$ cat src/rtl/ucode_loader_pkg.sv
// ucode_loader_pkg
//   Shared types and constants for the microcode loader:
//   instruction_t   - one instruction-memory word (24 bits)
//   im_addr_t       - instruction-memory row index (default 4 bits)
//   loader_state_e  - loader FSM state encoding
//   nchunk()        - stream words needed per instruction for a chunk width
//   NCHUNK          - nchunk() at the default 8-bit chunk width
package ucode_loader_pkg;

  localparam int INSTR_WIDTH = 24;
  typedef logic [INSTR_WIDTH-1:0] instruction_t;

  localparam int IM_ADDR_W = 4;
  typedef logic [IM_ADDR_W-1:0] im_addr_t;

  typedef enum logic [1:0] {
    IDLE    = 2'd0,
    COLLECT = 2'd1,
    WRITE   = 2'd2,
    DONE    = 2'd3
  } loader_state_e;

  // Ceiling division: a partial last chunk still costs a whole transfer.
  function automatic int nchunk(input int chunk_width);
    return (INSTR_WIDTH + chunk_width - 1) / chunk_width;
  endfunction

  localparam int NCHUNK = nchunk(8);

endpackage

$ cat src/rtl/ucode_loader_if.sv
// ucode_loader_if
//   Valid/ready chunk stream carrying instruction words in pieces.
//   valid - source has a word on data
//   data  - CHUNK_WIDTH-bit stream word, least significant chunk first
//   ready - sink accepts the word this cycle
//   modport master: stream source; modport slave: stream sink.
interface ucode_loader_if #(
  parameter int CHUNK_WIDTH = 8
);
  logic                   valid;
  logic [CHUNK_WIDTH-1:0] data;
  logic                   ready;

  modport master (output valid, output data, input  ready);
  modport slave  (input  valid, input  data, output ready);
endinterface

$ cat src/rtl/ucode_chunk_assembler.sv
// ucode_chunk_assembler
//   Packs NCHUNK stream words into one instruction, chunk k landing at
//   bits [k*CHUNK_WIDTH +: CHUNK_WIDTH]; bits above the instruction width
//   are dropped.
//   clk_i, rst_ni  - clock, synchronous active-low reset
//   chunk          - stream sink (ready = collect_i)
//   collect_i      - loader is collecting; opens the stream
//   clear_i        - drop any partial instruction (dominates a transfer)
//   word_done_o    - this cycle's transfer completes the instruction
//   word_o         - assembled instruction
module ucode_chunk_assembler
  import ucode_loader_pkg::*;
#(
  parameter int CHUNK_WIDTH = 8
) (
  input  logic         clk_i,
  input  logic         rst_ni,
  ucode_loader_if.slave chunk,
  input  logic         collect_i,
  input  logic         clear_i,
  output logic         word_done_o,
  output instruction_t word_o
);

  localparam int NCH   = nchunk(CHUNK_WIDTH);
  localparam int CNT_W = (NCH > 1) ? $clog2(NCH) : 1;

  logic [CNT_W-1:0]           cnt_q, cnt_d;
  logic [NCH*CHUNK_WIDTH-1:0] asm_q, asm_d;
  logic                       fire;

  // Ready is purely a function of state, never of valid.
  assign chunk.ready = collect_i;
  assign fire        = chunk.valid && collect_i && !clear_i;
  assign word_o      = asm_q[INSTR_WIDTH-1:0];

  // NOTE: every variable gets a default at the top of always_comb so no
  // path leaves it unassigned, which would infer a latch.
  always_comb begin
    cnt_d       = cnt_q;
    asm_d       = asm_q;
    word_done_o = 1'b0;
    if (clear_i) begin
      cnt_d = '0;
    end else if (fire) begin
      for (int k = 0; k < NCH; k++) begin
        if (cnt_q == CNT_W'(k)) asm_d[k*CHUNK_WIDTH +: CHUNK_WIDTH] = chunk.data;
      end
      if (cnt_q == CNT_W'(NCH - 1)) begin
        cnt_d       = '0;
        word_done_o = 1'b1;
      end else begin
        cnt_d = cnt_q + 1'b1;
      end
    end
  end

  // NOTE: the assembly register is reset too, so im_data_o reads 0 out of
  // reset instead of stale data; it is a single register, not a RAM.
  always_ff @(posedge clk_i) begin
    if (!rst_ni) begin
      cnt_q <= '0;
      asm_q <= '0;
    end else begin
      // NOTE: non-blocking assignments for all state so every flop samples
      // the pre-edge value regardless of block ordering.
      cnt_q <= cnt_d;
      asm_q <= asm_d;
    end
  end

endmodule

$ cat src/rtl/ucode_loader.sv
// ucode_loader
//   Streams instructions in as CHUNK_WIDTH-bit pieces and writes them to
//   consecutive instruction-memory rows starting at base_addr_i, wrapping
//   modulo 2**IM_ADDR_WIDTH.
//   Control: start_i (IDLE only), abort_i (highest priority), busy_o,
//            done_o (one-cycle pulse, the cycle after the DONE state)
//   Stream:  chunk_valid_i / chunk_data_i / chunk_ready_o
//   Memory:  im_we_o / im_addr_o / im_data_o
//   Build option: define UCODE_LOADER_CHECKSUM_EN to keep a running XOR of
//   written instructions on checksum_o (cleared on start); otherwise 0.
module ucode_loader
  import ucode_loader_pkg::*;
#(
  parameter int IM_ADDR_WIDTH = 4,
  parameter int CHUNK_WIDTH   = 8
) (
  input  logic                         clk_i,
  input  logic                         rst_ni,
  input  logic                         start_i,
  input  logic                         abort_i,
  input  logic [IM_ADDR_WIDTH-1:0]     base_addr_i,
  input  logic [IM_ADDR_WIDTH:0]       count_i,
  input  logic                         chunk_valid_i,
  input  logic [CHUNK_WIDTH-1:0]       chunk_data_i,
  output logic                         chunk_ready_o,
  output logic                         im_we_o,
  output logic [IM_ADDR_WIDTH-1:0]     im_addr_o,
  output instruction_t                 im_data_o,
  output logic                         busy_o,
  output logic                         done_o,
  output logic [$bits(instruction_t)-1:0] checksum_o
);

  loader_state_e              state_q, state_d;
  logic [IM_ADDR_WIDTH-1:0]   row_q, row_d;
  logic [IM_ADDR_WIDTH:0]     remain_q, remain_d;
  logic                       done_q, done_d;
  logic                       collect, word_done, start_accept;

  ucode_loader_if #(.CHUNK_WIDTH(CHUNK_WIDTH)) chunk_if ();

  assign chunk_if.valid = chunk_valid_i;
  assign chunk_if.data  = chunk_data_i;
  assign chunk_ready_o  = chunk_if.ready;
  assign collect        = (state_q == COLLECT);

  ucode_chunk_assembler #(.CHUNK_WIDTH(CHUNK_WIDTH)) u_asm (
    .clk_i       (clk_i),
    .rst_ni      (rst_ni),
    .chunk       (chunk_if),
    .collect_i   (collect),
    .clear_i     (abort_i),
    .word_done_o (word_done),
    .word_o      (im_data_o)
  );

  assign im_addr_o = row_q;
  assign busy_o    = (state_q != IDLE);
  assign done_o    = done_q;

  always_comb begin
    state_d      = state_q;
    row_d        = row_q;
    remain_d     = remain_q;
    done_d       = 1'b0;
    im_we_o      = 1'b0;
    start_accept = 1'b0;
    unique case (state_q)
      IDLE: begin
        if (start_i && !abort_i) begin
          start_accept = 1'b1;
          row_d        = base_addr_i;
          remain_d     = count_i;
          state_d      = (count_i != '0) ? COLLECT : DONE;
        end
      end
      COLLECT: begin
        if (abort_i)        state_d = IDLE;
        else if (word_done) state_d = WRITE;
      end
      WRITE: begin
        // An abort here suppresses the write that is already presented.
        if (abort_i) begin
          state_d = IDLE;
        end else begin
          im_we_o  = 1'b1;
          row_d    = row_q + 1'b1;
          remain_d = remain_q - 1'b1;
          state_d  = (remain_q == (IM_ADDR_WIDTH+1)'(1)) ? DONE : COLLECT;
        end
      end
      DONE: begin
        done_d  = !abort_i;
        state_d = IDLE;
      end
      default: state_d = IDLE;
    endcase
  end

  always_ff @(posedge clk_i) begin
    if (!rst_ni) begin
      state_q  <= IDLE;
      row_q    <= '0;
      remain_q <= '0;
      done_q   <= 1'b0;
    end else begin
      state_q  <= state_d;
      row_q    <= row_d;
      remain_q <= remain_d;
      done_q   <= done_d;
    end
  end

`ifdef UCODE_LOADER_CHECKSUM_EN
  instruction_t checksum_q, checksum_d;

  always_comb begin
    checksum_d = checksum_q;
    if (start_accept) checksum_d = '0;
    if (im_we_o)      checksum_d = checksum_q ^ im_data_o;
  end

  always_ff @(posedge clk_i) begin
    if (!rst_ni) checksum_q <= '0;
    else         checksum_q <= checksum_d;
  end

  assign checksum_o = checksum_q;
`else
  logic unused_start_accept;
  assign unused_start_accept = start_accept;
  assign checksum_o          = '0;
`endif

endmodule
$ cat config.mk
export PLATFORM = asap7
export DESIGN_NAME = ucode_loader
export DESIGN_NICKNAME = d
export VERILOG_FILES = /design/src/rtl/ucode_loader_pkg.sv /design/src/rtl/ucode_loader_if.sv /design/src/rtl/ucode_chunk_assembler.sv /design/src/rtl/ucode_loader.sv
export SDC_FILE = /design/constraint.sdc
export NUM_CORES = 1
export LEC_CHECK = 0
export BUFFER_PORTS_ARGS = -buffer_cell BUFx2_ASAP7_75t_R
export CAP_MARGIN = 20
export CORE_MARGIN = 1
export CORE_UTILIZATION = 35
export CORNER = BC
export DETAILED_ROUTE_END_ITERATION = 7
export PLACE_DENSITY = 0.56
export RECOVER_POWER = 50
export SLEW_MARGIN = 20
export SYNTH_ARGS = -nofsm -noshare
export SYNTH_HDL_FRONTEND = slang
export SYNTH_SLANG_ARGS = --single-unit
export TNS_END_PERCENT = 1
$ cat constraint.sdc
# times in ps, capacitances in fF
create_clock -name clk_i -period 385 [get_ports clk_i]
set_clock_uncertainty 5 [all_clocks]
set_input_delay 0 -clock clk_i [delete_from_list [all_inputs] [get_ports clk_i]]
set_output_delay 0 -clock clk_i [all_outputs]
set_load 1 [all_outputs]
Word level (Yosys, flattened, before mapping)
Index checks and enable logic that the tools add are counted.
- register bits: 38
- input port bits: 22
- logic and storage cells: 57
- reductions and logical operators: 16
- eq/ne operators: 9
- multiplexer cells: 19
- $add $sub $neg: 3
- bitwise gates (word level): 2
- operator list (kind ; number):
    $mux W2 ; 7
    $reduce_and A3 Y1 ; 4
    $mux W5 ; 2
    $pmux W5 S2 ; 1
    $mux W4 ; 2
    $pmux W2 S4 ; 1
    $pmux W4 S2 ; 1
    $eq A2 B2 Y1 const B ; 3
    $eq A5 B1 Y1 const B ; 1
    $mux W1 ; 5
    $reduce_bool A5 Y1 ; 1
    $sub A5 B1 Y5 const B ; 1
    $add A4 B1 Y4 const B ; 1
    $eq A2 B1 Y1 const B ; 2
    $logic_not A2 Y1 ; 2
    $ne A2 B2 Y1 const B ; 2
    $reduce_and A2 Y1 ; 2
    $reduce_bool A2 Y1 ; 2
    $logic_and A1 B1 Y1 ; 3
    $ne A3 B3 Y1 const B ; 1
    $add A2 B1 Y2 const B ; 1
    $not A1 Y1 ; 2
    $reduce_or A2 Y1 ; 1
    $logic_not A1 Y1 ; 1

Depth between registers and ports, before layout
Gate-level depths: netlist (run 1).
- depth in word-level cells: 8
- mapped depth: 6

Cells and area by module
From an unflattened synthesis (run 1), not the netlist that was laid out.
- cells, all modules: 253
- area, all modules: 30.516 um^2
- modules (own cells, without submodules) (module ; times used ; cells an instance ; area each (um^2)):
    ucode_chunk_assembler ; 1 ; 124 ; 16.752
    ucode_loader ; 1 ; 129 ; 13.764

Least setup slack after synthesis (run 1)
OpenSTA, ideal clock, no wires.
- path kind: flip-flop to flip-flop
- start point: reg state_q[1]
- end point: reg u_asm.asm_q[6], in the netlist u_asm.word_o[6]
- slack: 218.1 ps
- stages on the path, launching flop included: 7
- arrival time: 146.7 ps
- period minus slack after synthesis: 166.9 ps
- required time: 364.8 ps
- buffers on the path: 2
- library setup time: 15.2 ps
- cells stage by stage: DFFHQNx1 > INVx1 > OR5x1 > BUFx6f > BUFx12f > NAND2x1 > OA211x2
- word-level cells in the longest chain between the ends: 4
- ends and longest elaborated chain (element ; line ; text):
    start, declared ; ucode_loader.sv:34 ; loader_state_e state_q, state_d;
    start signal, assigned ; ucode_loader.sv:107 ; state_q <= state_d;
    $eq A2 B1 Y1 ; ucode_loader.sv:45 ; assign collect = (state_q == COLLECT);
    $logic_and A1 B1 Y1 (2 in series) ; ucode_chunk_assembler.sv:34 ; assign fire = chunk.valid && collect_i && !clear_i;
    $reduce_and A3 Y1 (no line) ; - ;
    end signal, assigned ; ucode_chunk_assembler.sv:68 ; asm_q <= asm_d;
    end, declared ; ucode_chunk_assembler.sv:29 ; logic [NCH*CHUNK_WIDTH-1:0] asm_q, asm_d;
Every way passes these cells.
A chain may end at the register's enable or synchronous reset.

Worst setup path in the final report (run 1)
- start point: reg state_q[1]
- end point: reg u_asm.asm_q[3], in the netlist u_asm.word_o[3]
Same word-level chain as after synthesis.

==> impl_metrics.csv, run 1 <==
group,metric,value,unit
worst_setup_path,arrival,298,ps
synth,synth_seq_area_share,0.375,
global_routing,grt_pass1_vias,2405,
layout,final_cell_area,38.0,um^2
synth,synth_area,29.5,um^2
cts,clock_sinks,38,
worst_setup_path,critical-path-top-delay-family,"simple AND/OR/NAND/NOR gates",
sta,setup_viol,0,
sta,finalMaxSlewViolations,0,
placed_design,portBuffers,53,
routing,drt_iter0_markers,68,
power,fin_total_pwr,285,uW
synth,ys_seq_elements,38,
global_routing,grt_busiest_layer,"M2",
cts,clk_latency,41,ps
flow_run,max_cap_viol_count,0,
placed_design,placed_area,33.1,um^2
sta,rsz0062_at_grt,"no",
worst_setup_path,r2r_slack,116,ps
cts,cts_buffer_depth,2,
cts,post-cts-setup-buffers,0,
sta,period_minus_slack,269,ps
routing,drc,0,
layout,nFillCells,458,
sta,fmax,3720,MHz
routing,first_pass_iters,3,
worst_setup_path,critPathKind,"register to register",
synth,synth_ff_type,"DFFHQNx1",
layout,num_antenna_cells,0,
worst_setup_path,start_kind,"register",
synth,syn_inst,243,
routing,wl_per_cell,1.61,um
global_routing,grt_max_degree,37,
power,vdd_drop_max,2.33,mV
die,initial_core_util,0.363,
worst_setup_path,required,414,ps
layout,final_cell_mix,"BUFx2, INVx1, DFFHQNx1, OA211x2, TIELOx1",
placed_design,dp_hpwl,463,um
power,power.leakage,23.0,nW
worst_setup_path,path_max_fanout,17,
layout,drive_above_1_share,0.500,
synth,syn_avg_cell_area,0.121,um^2
routing,vias,2549,
global_routing,m3_usage,0.122,
cts,cts-buffers-inserted,5,
hold_path,min_path_type,"primary input to register",
die,pin_count,78,
routing,routed_wl,674,um
sta,final_hold_viol_count,0,
die,coreArea,81.3,um^2
synth,yosysWarnings,1,
placed_design,gp_congestion,0.518,
die,die_area,125,um^2
synth,ys_async_sr_fraction,0,
sta,worst_pin_slew,107,ps
worst_setup_path,cpPeakStageDelay,80,ps
run_status,run_status,"finished, final reports clean",
global_routing,grt.overflow.total,0,
sta,fin_hold_ws,2.88,ps
worst_setup_path,cp_cell_sequence,"INVx1 > OR5x1 > NAND2x1 > OA211x2 > BUFx2",
routing,via_per_inst,6.10,
sta,relSlewSlack,0.667,
global_routing,global_route.usage.m2,0.143,
sta,final.period_utilization,0.698,
global_routing,track_usage,0.0656,
layout,mostFrequentLayoutCell,"BUFx2",
cts,clkTransAtPathRegs,31,ps
layout,fin_cells,418,
global_routing,m4_usage,0.0292,
sta,finalSetupTns,0,ps
synth,synth.distinct_cells,31,
layout,multiInputGateArea,13.1,um^2
die,dieWidth,11.2,um
worst_setup_path,cp_slowest_cell,"OR5x1",
placed_design,placed_cells,348,
worst_setup_path,cp.buffers_inverters,2,
die,die_y,11.2,um
cts,htreeDepth,2,
cts,cts-root-buf,"BUFx2",
power,power_density,7490,nW/um^2
layout,area_delta_synth_final,28.8,%
die,std_cell_rows,33,
worst_setup_path,endpoint_kind,"register",
layout,seq_area,11.1,um^2
global_routing,grt_pass1_wl,1.07,mm
routing,ant_nets,0,
layout,fin_nets,373,
cts,tritoncts,"built",
state kept, by name (all words and copies together), names as in the netlist:
name	flops
done_o	1
im_addr_o	4
remain_q	5
state_q	2
u_asm.cnt_q	2
u_asm.word_o	24
timing repair:
item / in CTS / in global routing
endpoints found under the hold margin: 38 / 0
hold buffers: 62 / 0
gates resized for setup: 0 / 0
stage by stage:
step	worst slack, ps	util
final	116	0.468
after floorplan	218	-
after detailed placement	128	0.407
after global routing	108	0.468
after global placement	132	0.407
after CTS	115	0.470
worst paths after layout:
kind                              startpoint              end  depth (start not counted)
worst max-delay path              state_q[1]  u_asm.word_o[3]                          5
worst max register to register    state_q[1]  u_asm.word_o[3]                          5
worst min-delay path                  rst_ni     im_addr_o[1]                          2
worst min register to register  im_addr_o[2]     im_addr_o[2]                          1
cell type report:
| type | instances | area share |
|---|---|---|
| flip-flops and latches | 38 | 0.291 |
| multi-input cells | 125 | 0.345 |
| repair buffers | 115 | 0.220 |
| inverters | 42 | 0.0491 |
| clock buffers | 5 | 0.00958 |
| clock inverters | 3 | 0.00652 |
| well taps | 66 | 0.0506 |
| tie cells | 24 | 0.0276 |
cell usage after synthesis (3+ instances only):
| cell | n | area [um^2] |
|---|---|---|
| BUFx6f | 4 | 0.583 |
| OA211x2 | 29 | 3.38 |
| AND3x1 | 5 | 0.437 |
| OR3x1 | 13 | 1.14 |
| OA21x2 | 14 | 1.43 |
| AO21x1 | 14 | 1.22 |
| NAND2x1 | 18 | 1.57 |
| DFFHQNx1 | 38 | 11.1 |
| BUFx2 | 31 | 2.26 |
| OR4x1 | 3 | 0.306 |
| AND4x1 | 6 | 0.612 |
| AND2x2 | 4 | 0.350 |
| AOI211x1 | 3 | 0.525 |
| INVx1 | 40 | 1.75 |
routing by layer:
| metal | routed length [um] | part of all wire |
|---|---|---|
| M2 | 252 | 0.37 |
| M3 | 301 | 0.45 |
| M4 | 79 | 0.12 |
| M5 | 41 | 0.061 |
| M6 | 0 | 0 |
| M7 | 0 | 0 |
power by group:
group | switching (mW) | internal [mW]
combinational | 0.0220 | 0.0253
sequential | 0.00443 | 0.152
clock | 0.0576 | 0.0231
logic make-up after synthesis:
kind of cell | Yosys count | synth area share
AOI/OAI and AO/OA | 68 | 0.264
and+or+nand+nor | 57 | 0.186
buffers and inverters | 79 | 0.173
DFF | 38 | 0.375
other | 1 | 0.00148
(Power assumes the default switching activity.)
==> run 2: changes to the inputs <==
clock period = 280 ps   (was 385 ps; I/O delays follow)
==> run 2 against run 1 <==
  * The run now ends with hold timing unresolved
  * Wire length is 3.7% lower
  * Core utilization is 0.54 points lower
  * Critical path depth stayed put
  * Cell area is 1.1% lower
  * Via count is 5.0% lower
  * Power is 37% higher
  * Largest cell class unchanged
==> impl_metrics.csv, run 2 (synthesis results as in run 1) <==
group,metric,value,unit
sta,fin_hold_ws,-0.00293,ps
worst_setup_path,reg2reg_from,"u_asm.cnt_q[1]",
power,clkPwrFrac,0.284,
power,switching_power,109,uW
layout,fin_nets,364,
power,switching_share,0.281,
cts,cts-root-buf,"BUFx2",
cts,cts-buffers-inserted,5,
sta,final.period_utilization,0.708,
die,pin_count,78,
power,combPwrFrac,0.166,
power,p_int,280,uW
die,initial_core_util,0.363,
sta,period_minus_slack,198,ps
layout,final_cell_mix,"BUFx2, INVx1, DFFHQNx1, OA211x2, TIELOx1",
worst_setup_path,start_kind,"register",
placed_design,placed_cells,351,
worst_setup_path,r2r_cells,5,
worst_setup_path,r2r_slack,82,ps
layout,drive_above_1_share,0.490,
worst_setup_path,critPathKind,"register to register",
sta,finalSetupTns,0,ps
cts,cts_buffer_depth,2,
layout,area_delta_synth_final,27.4,%
routing,wl_per_cell,1.59,um
cts,clkTransAtPathRegs,29,ps
layout,mostFrequentLayoutCell,"BUFx2",
sta,fmax,5050,MHz
routing,m2_length,256,um
global_routing,grt_max_degree,37,
hold_path,min_path_type,"primary input to register",
sta,final_hold_viol_count,1,
sta,rsz0062_at_grt,"no",
sta,setup_viol,0,
cts,clk_latency,40,ps
worst_setup_path,rr_endpoint,"u_asm.word_o[7]",
worst_setup_path,arrival,226,ps
global_routing,grt_pass1_wl,1.03,mm
cts,tritoncts,"built",
layout,num_antenna_cells,0,
worst_setup_path,required,308,ps
routing,drc,0,
global_routing,track_usage,0.0634,
run_status,violations,"hold timing",
cts,htreeDepth,2,
layout,nFillCells,480,
sta,finalMaxSlewViolations,0,
routing,ant_nets,0,
routing,vias,2421,
routing,dr_wl_m3,288,um
routing,routed_wl,649,um
layout,fin_cells,409,
placed_design,portBuffers,53,
cts,post-cts-setup-buffers,0,
global_routing,grt_pass1_vias,2358,
placed_design,dp_hpwl,474,um
run_status,run_status,"finished, violations left",
die,std_cell_rows,33,
routing,first_pass_iters,2,
layout,largest_reg_flops,24,
routing,drt_iter0_markers,46,
hold_path,hold_path_depth,5,
power,pwr-share-seq,0.550,
hold_path,whs_endpoint,"im_addr_o[0]",
sta,relSlewSlack,0.667,
placed_design,gp_congestion,0.517,
worst_setup_path,path_max_fanout,17,
die,die_y,11.2,um
power,power_density,10400,nW/um^2
flow_run,max_cap_viol_count,0,
sta,worst_pin_slew,106,ps
die,coreArea,81.3,um^2
hold_path,hp-start,"base_addr_i[0]",
global_routing,grt.overflow.total,0,
die,die_area,125,um^2
routing,via_per_inst,5.92,
layout,final_util,0.462,
power,vdd_drop_max,2.42,mV
worst_setup_path,endpoint_kind,"register",
die,dieWidth,11.2,um
power,power.leakage,22.7,nW
cts,cts_resized,0,
cts,clock_sinks,38,
routing,wl_m4,68,um
-- run 2: metrics by stage --
step / total power [mW] / area [um^2] / worst slack (ps)
6_report: 0.389 / 37.6 / 81.8
4_1_cts: 0.389 / 37.3 / 83.3
2_1_floorplan: 0.268 / 30.5 / 113
5_1_grt: 0.400 / 37.6 / 77.6
3_3_place_gp: 0.273 / 33.4 / 95.6
3_5_place_dp: 0.273 / 33.4 / 94.5
-- run 2: final cells by class --
class                           instances  area, um^2  area share
Sequential cell                        38        11.1       0.295
Tap cell                               66        1.92      0.0512
Clock buffer                            6       0.481      0.0128
Inverter                               42        1.87      0.0496
Clock inverter                          2       0.146     0.00388
Timing Repair Buffer                  106        7.76       0.206
Tie cell                               24        1.05      0.0279
Multi-Input combinational cell        125        13.3       0.354
-- run 2: worst max-delay path by stage --
| stage | depth (start not counted) | end | start |
|---|---|---|---|
| after floorplan | 6 | u_asm.word_o[6] | state_q[1] |
| after CTS | 5 | u_asm.word_o[7] | u_asm.cnt_q[1] |
| after detailed placement | 4 | u_asm.word_o[7] | u_asm.cnt_q[1] |
| after global routing | 5 | u_asm.word_o[2] | u_asm.cnt_q[1] |
| after global placement | 4 | u_asm.word_o[7] | u_asm.cnt_q[1] |
| final | 5 | u_asm.word_o[7] | u_asm.cnt_q[1] |
-- run 2: power groups by stage --
stage	clock network (mW)	logic, mW	registers [mW]
global placement	0	0.0507	0.222
finish	0.111	0.0647	0.214
floorplan	0	0.0464	0.221
global route	0.117	0.0684	0.214
CTS	0.111	0.0636	0.214
detailed placement	0	0.0508	0.222
-- run 2: worst max-delay path, stage by stage (launching register included) --
cell	delay (ps)
DFFHQNx1	48
NAND2x1	8
OR5x1	73
NAND2x1	18
OA211x2	21
BUFx2	13
-- run 2: layer usage --
| metal | GRT usage | part of all wire |
|---|---|---|
| M3 | 0.120 | 0.44 |
| M7 | 0 | 0 |
| M5 | 0.0249 | 0.055 |
| M4 | 0.0292 | 0.10 |
| M2 | 0.137 | 0.39 |
| M6 | 0 | 0 |
-- run 2: timing repair --
item,4_1_cts,5_1_grt
hold buffers,46,4
endpoints found under the hold margin,38,7
endpoints found under the setup margin,0,0
==> run 3: changes to the inputs <==
clock period = 200 ps   (was 280 ps; I/O delays follow)
==> run 3 against run 2 <==
  * The run now ends clean
  * Wire length up 2.8%
  * Largest power group unchanged
  * Clock power increased by 120%
  * Cell count grew 2.2%
  * Sequential power rose by 40%
  * Core utilization rose by 1.5 points
  * Highest routed layer unchanged
==> impl_metrics.csv, run 3 (synthesis results as in run 1) <==
group,metric,value,unit
run_status,run_status,"finished, final reports clean",
worst_setup_path,endpoint_kind,"register",
die,coreArea,81.3,um^2
cts,cts-buffers-inserted,5,
worst_setup_path,crit_path_frequent_cell,"BUFx2",
routing,vias,2423,
worst_setup_path,rr_endpoint,"im_addr_o[0]",
die,die_area,125,um^2
routing,via_per_inst,5.80,
layout,mostFrequentLayoutCell,"BUFx2",
global_routing,grt_pass1_vias,2312,
routing,drt_iter0_markers,39,
global_routing,grt_pass1_wl,1.05,mm
cts,cts_buffer_depth,2,
cts,clock_sinks,38,
routing,wl_per_cell,1.60,um
layout,final_cell_mix,"BUFx2, INVx1, DFFHQNx1, OA211x2, TIELOx1",
placed_design,preCtsSetupSlack,27.5,ps
placed_design,dp_hpwl,485,um
worst_setup_path,cp_cell_sequence,"INVx1 > BUFx3 > OA211x2 > AND3x1 > BUFx2 > OA21x2 > BUFx2",
flow_run,max_cap_viol_count,0,
sta,finalMaxSlewViolations,0,
cts,htreeDepth,2,
sta,worst_pin_slew,69.0,ps
worst_setup_path,required,228,ps
sta,relSlewSlack,0.784,
power,vdd_drop_max,4.95,mV
layout,drive_above_1_share,0.506,
sta,fmax,5230,MHz
worst_setup_path,start_kind,"register",
sta,fin_ws,8.92,ps
placed_design,gp_congestion,0.515,
routing,first_pass_iters,2,
die,pin_count,78,
die,dieWidth,11.2,um
worst_setup_path,crit_start,"state_q[1]",
hold_path,min_path_type,"primary input to register",
layout,area_delta_synth_final,31.5,%
worst_setup_path,cpPeakStageDelay,41,ps
sta,period_minus_slack,191,ps
worst_setup_path,reg2reg_from,"state_q[1]",
global_routing,track_usage,0.0646,
placed_design,portBuffers,53,
die,std_cell_rows,33,
layout,final_util,0.477,
cts,cts_hold_buffers,50,
global_routing,grt_max_degree,23,
worst_setup_path,cp_slowest_cell,"DFFHQNx1",
sta,final.period_utilization,0.955,
worst_setup_path,path_max_fanout,14,
layout,num_antenna_cells,0,
sta,setup_viol,0,
worst_setup_path,r2r_cells,7,
routing,ant_nets,0,
cts,clk_latency,40,ps
cts,cts_resized,0,
die,initial_core_util,0.363,
cts,post-cts-setup-buffers,0,
routing,drc,0,
sta,rsz0062_at_grt,"no",
worst_setup_path,r2r_slack,9,ps
routing,routed_wl,667,um
power,power_density,16600,nW/um^2
cts,tritoncts,"built",
layout,largest_reg_flops,24,
cts,cts-root-buf,"BUFx2",
cts,clkTransAtPathRegs,27,ps
layout,fin_nets,373,
power,power.leakage,23.8,nW
sta,final_hold_viol_count,0,
worst_setup_path,arrival,219,ps
worst_setup_path,cp-endpoint,"im_addr_o[0]",
global_routing,grt.overflow.total,0,
worst_setup_path,critPathKind,"register to register",
die,die_y,11.2,um
power,fin_total_pwr,643,uW
sta,finalSetupTns,0,ps
-- run 3: per-layer routing --
metal | GRT usage | share of wire | routed length [um] | vias up
M7 | 0 | 0 | 0 | -
M6 | 0 | 0 | 0 | 0
M5 | 0.0243 | 0.055 | 37 | 0
M4 | 0.0247 | 0.078 | 52 | 47
M3 | 0.119 | 0.44 | 292 | 142
M2 | 0.149 | 0.43 | 284 | 1239
M1 | - | - | - | 995
-- run 3: layout make-up --
type / count / area, um^2
Multi-Input combinational cell: 125 / 13.3
Inverter: 42 / 1.88
Tap cell: 66 / 1.92
Tie cell: 24 / 1.05
Sequential cell: 38 / 11.1
Timing Repair Buffer: 115 / 8.43
Clock buffer: 8 / 1.15
Fill cell: 479 / 42.5
-- run 3: worst min-delay path by stage --
stage | start | to | slack, ps | depth (start not counted)
final | chunk_data_i[2] | u_asm.word_o[2] | 0.6 | 4
after global routing | chunk_data_i[2] | u_asm.word_o[2] | 0.02 | 4
after CTS | chunk_data_i[3] | u_asm.word_o[3] | 0.1 | 4
after detailed placement | base_addr_i[2] | im_addr_o[2] | 17 | 3
after global placement | base_addr_i[2] | im_addr_o[2] | 17 | 3
after floorplan | base_addr_i[2] | im_addr_o[2] | 3 | 2
-- run 3: metrics by stage --
step                cells  hold WS (ps)  cell area [um^2]
detailed placement    354          17.2              33.6
finish                418         0.648              38.8
global placement      354          16.5              33.6
global route          418        0.0192              38.8
floorplan             266          3.02              30.5
CTS                   412         0.147              38.4
-- run 3: worst max-delay path, delay by kind of cell, from the launching register on --
family,cells,cell delay (ps)
buf+inv,4,62
compound gates,2,52
flops,1,41
simple gates,1,20
-- run 3: power by group --
group	total (mW)	internal [mW]	switching, mW
registers	0.300	0.293	0.00651
logic	0.0953	0.0503	0.0450
clock network	0.248	0.146	0.102
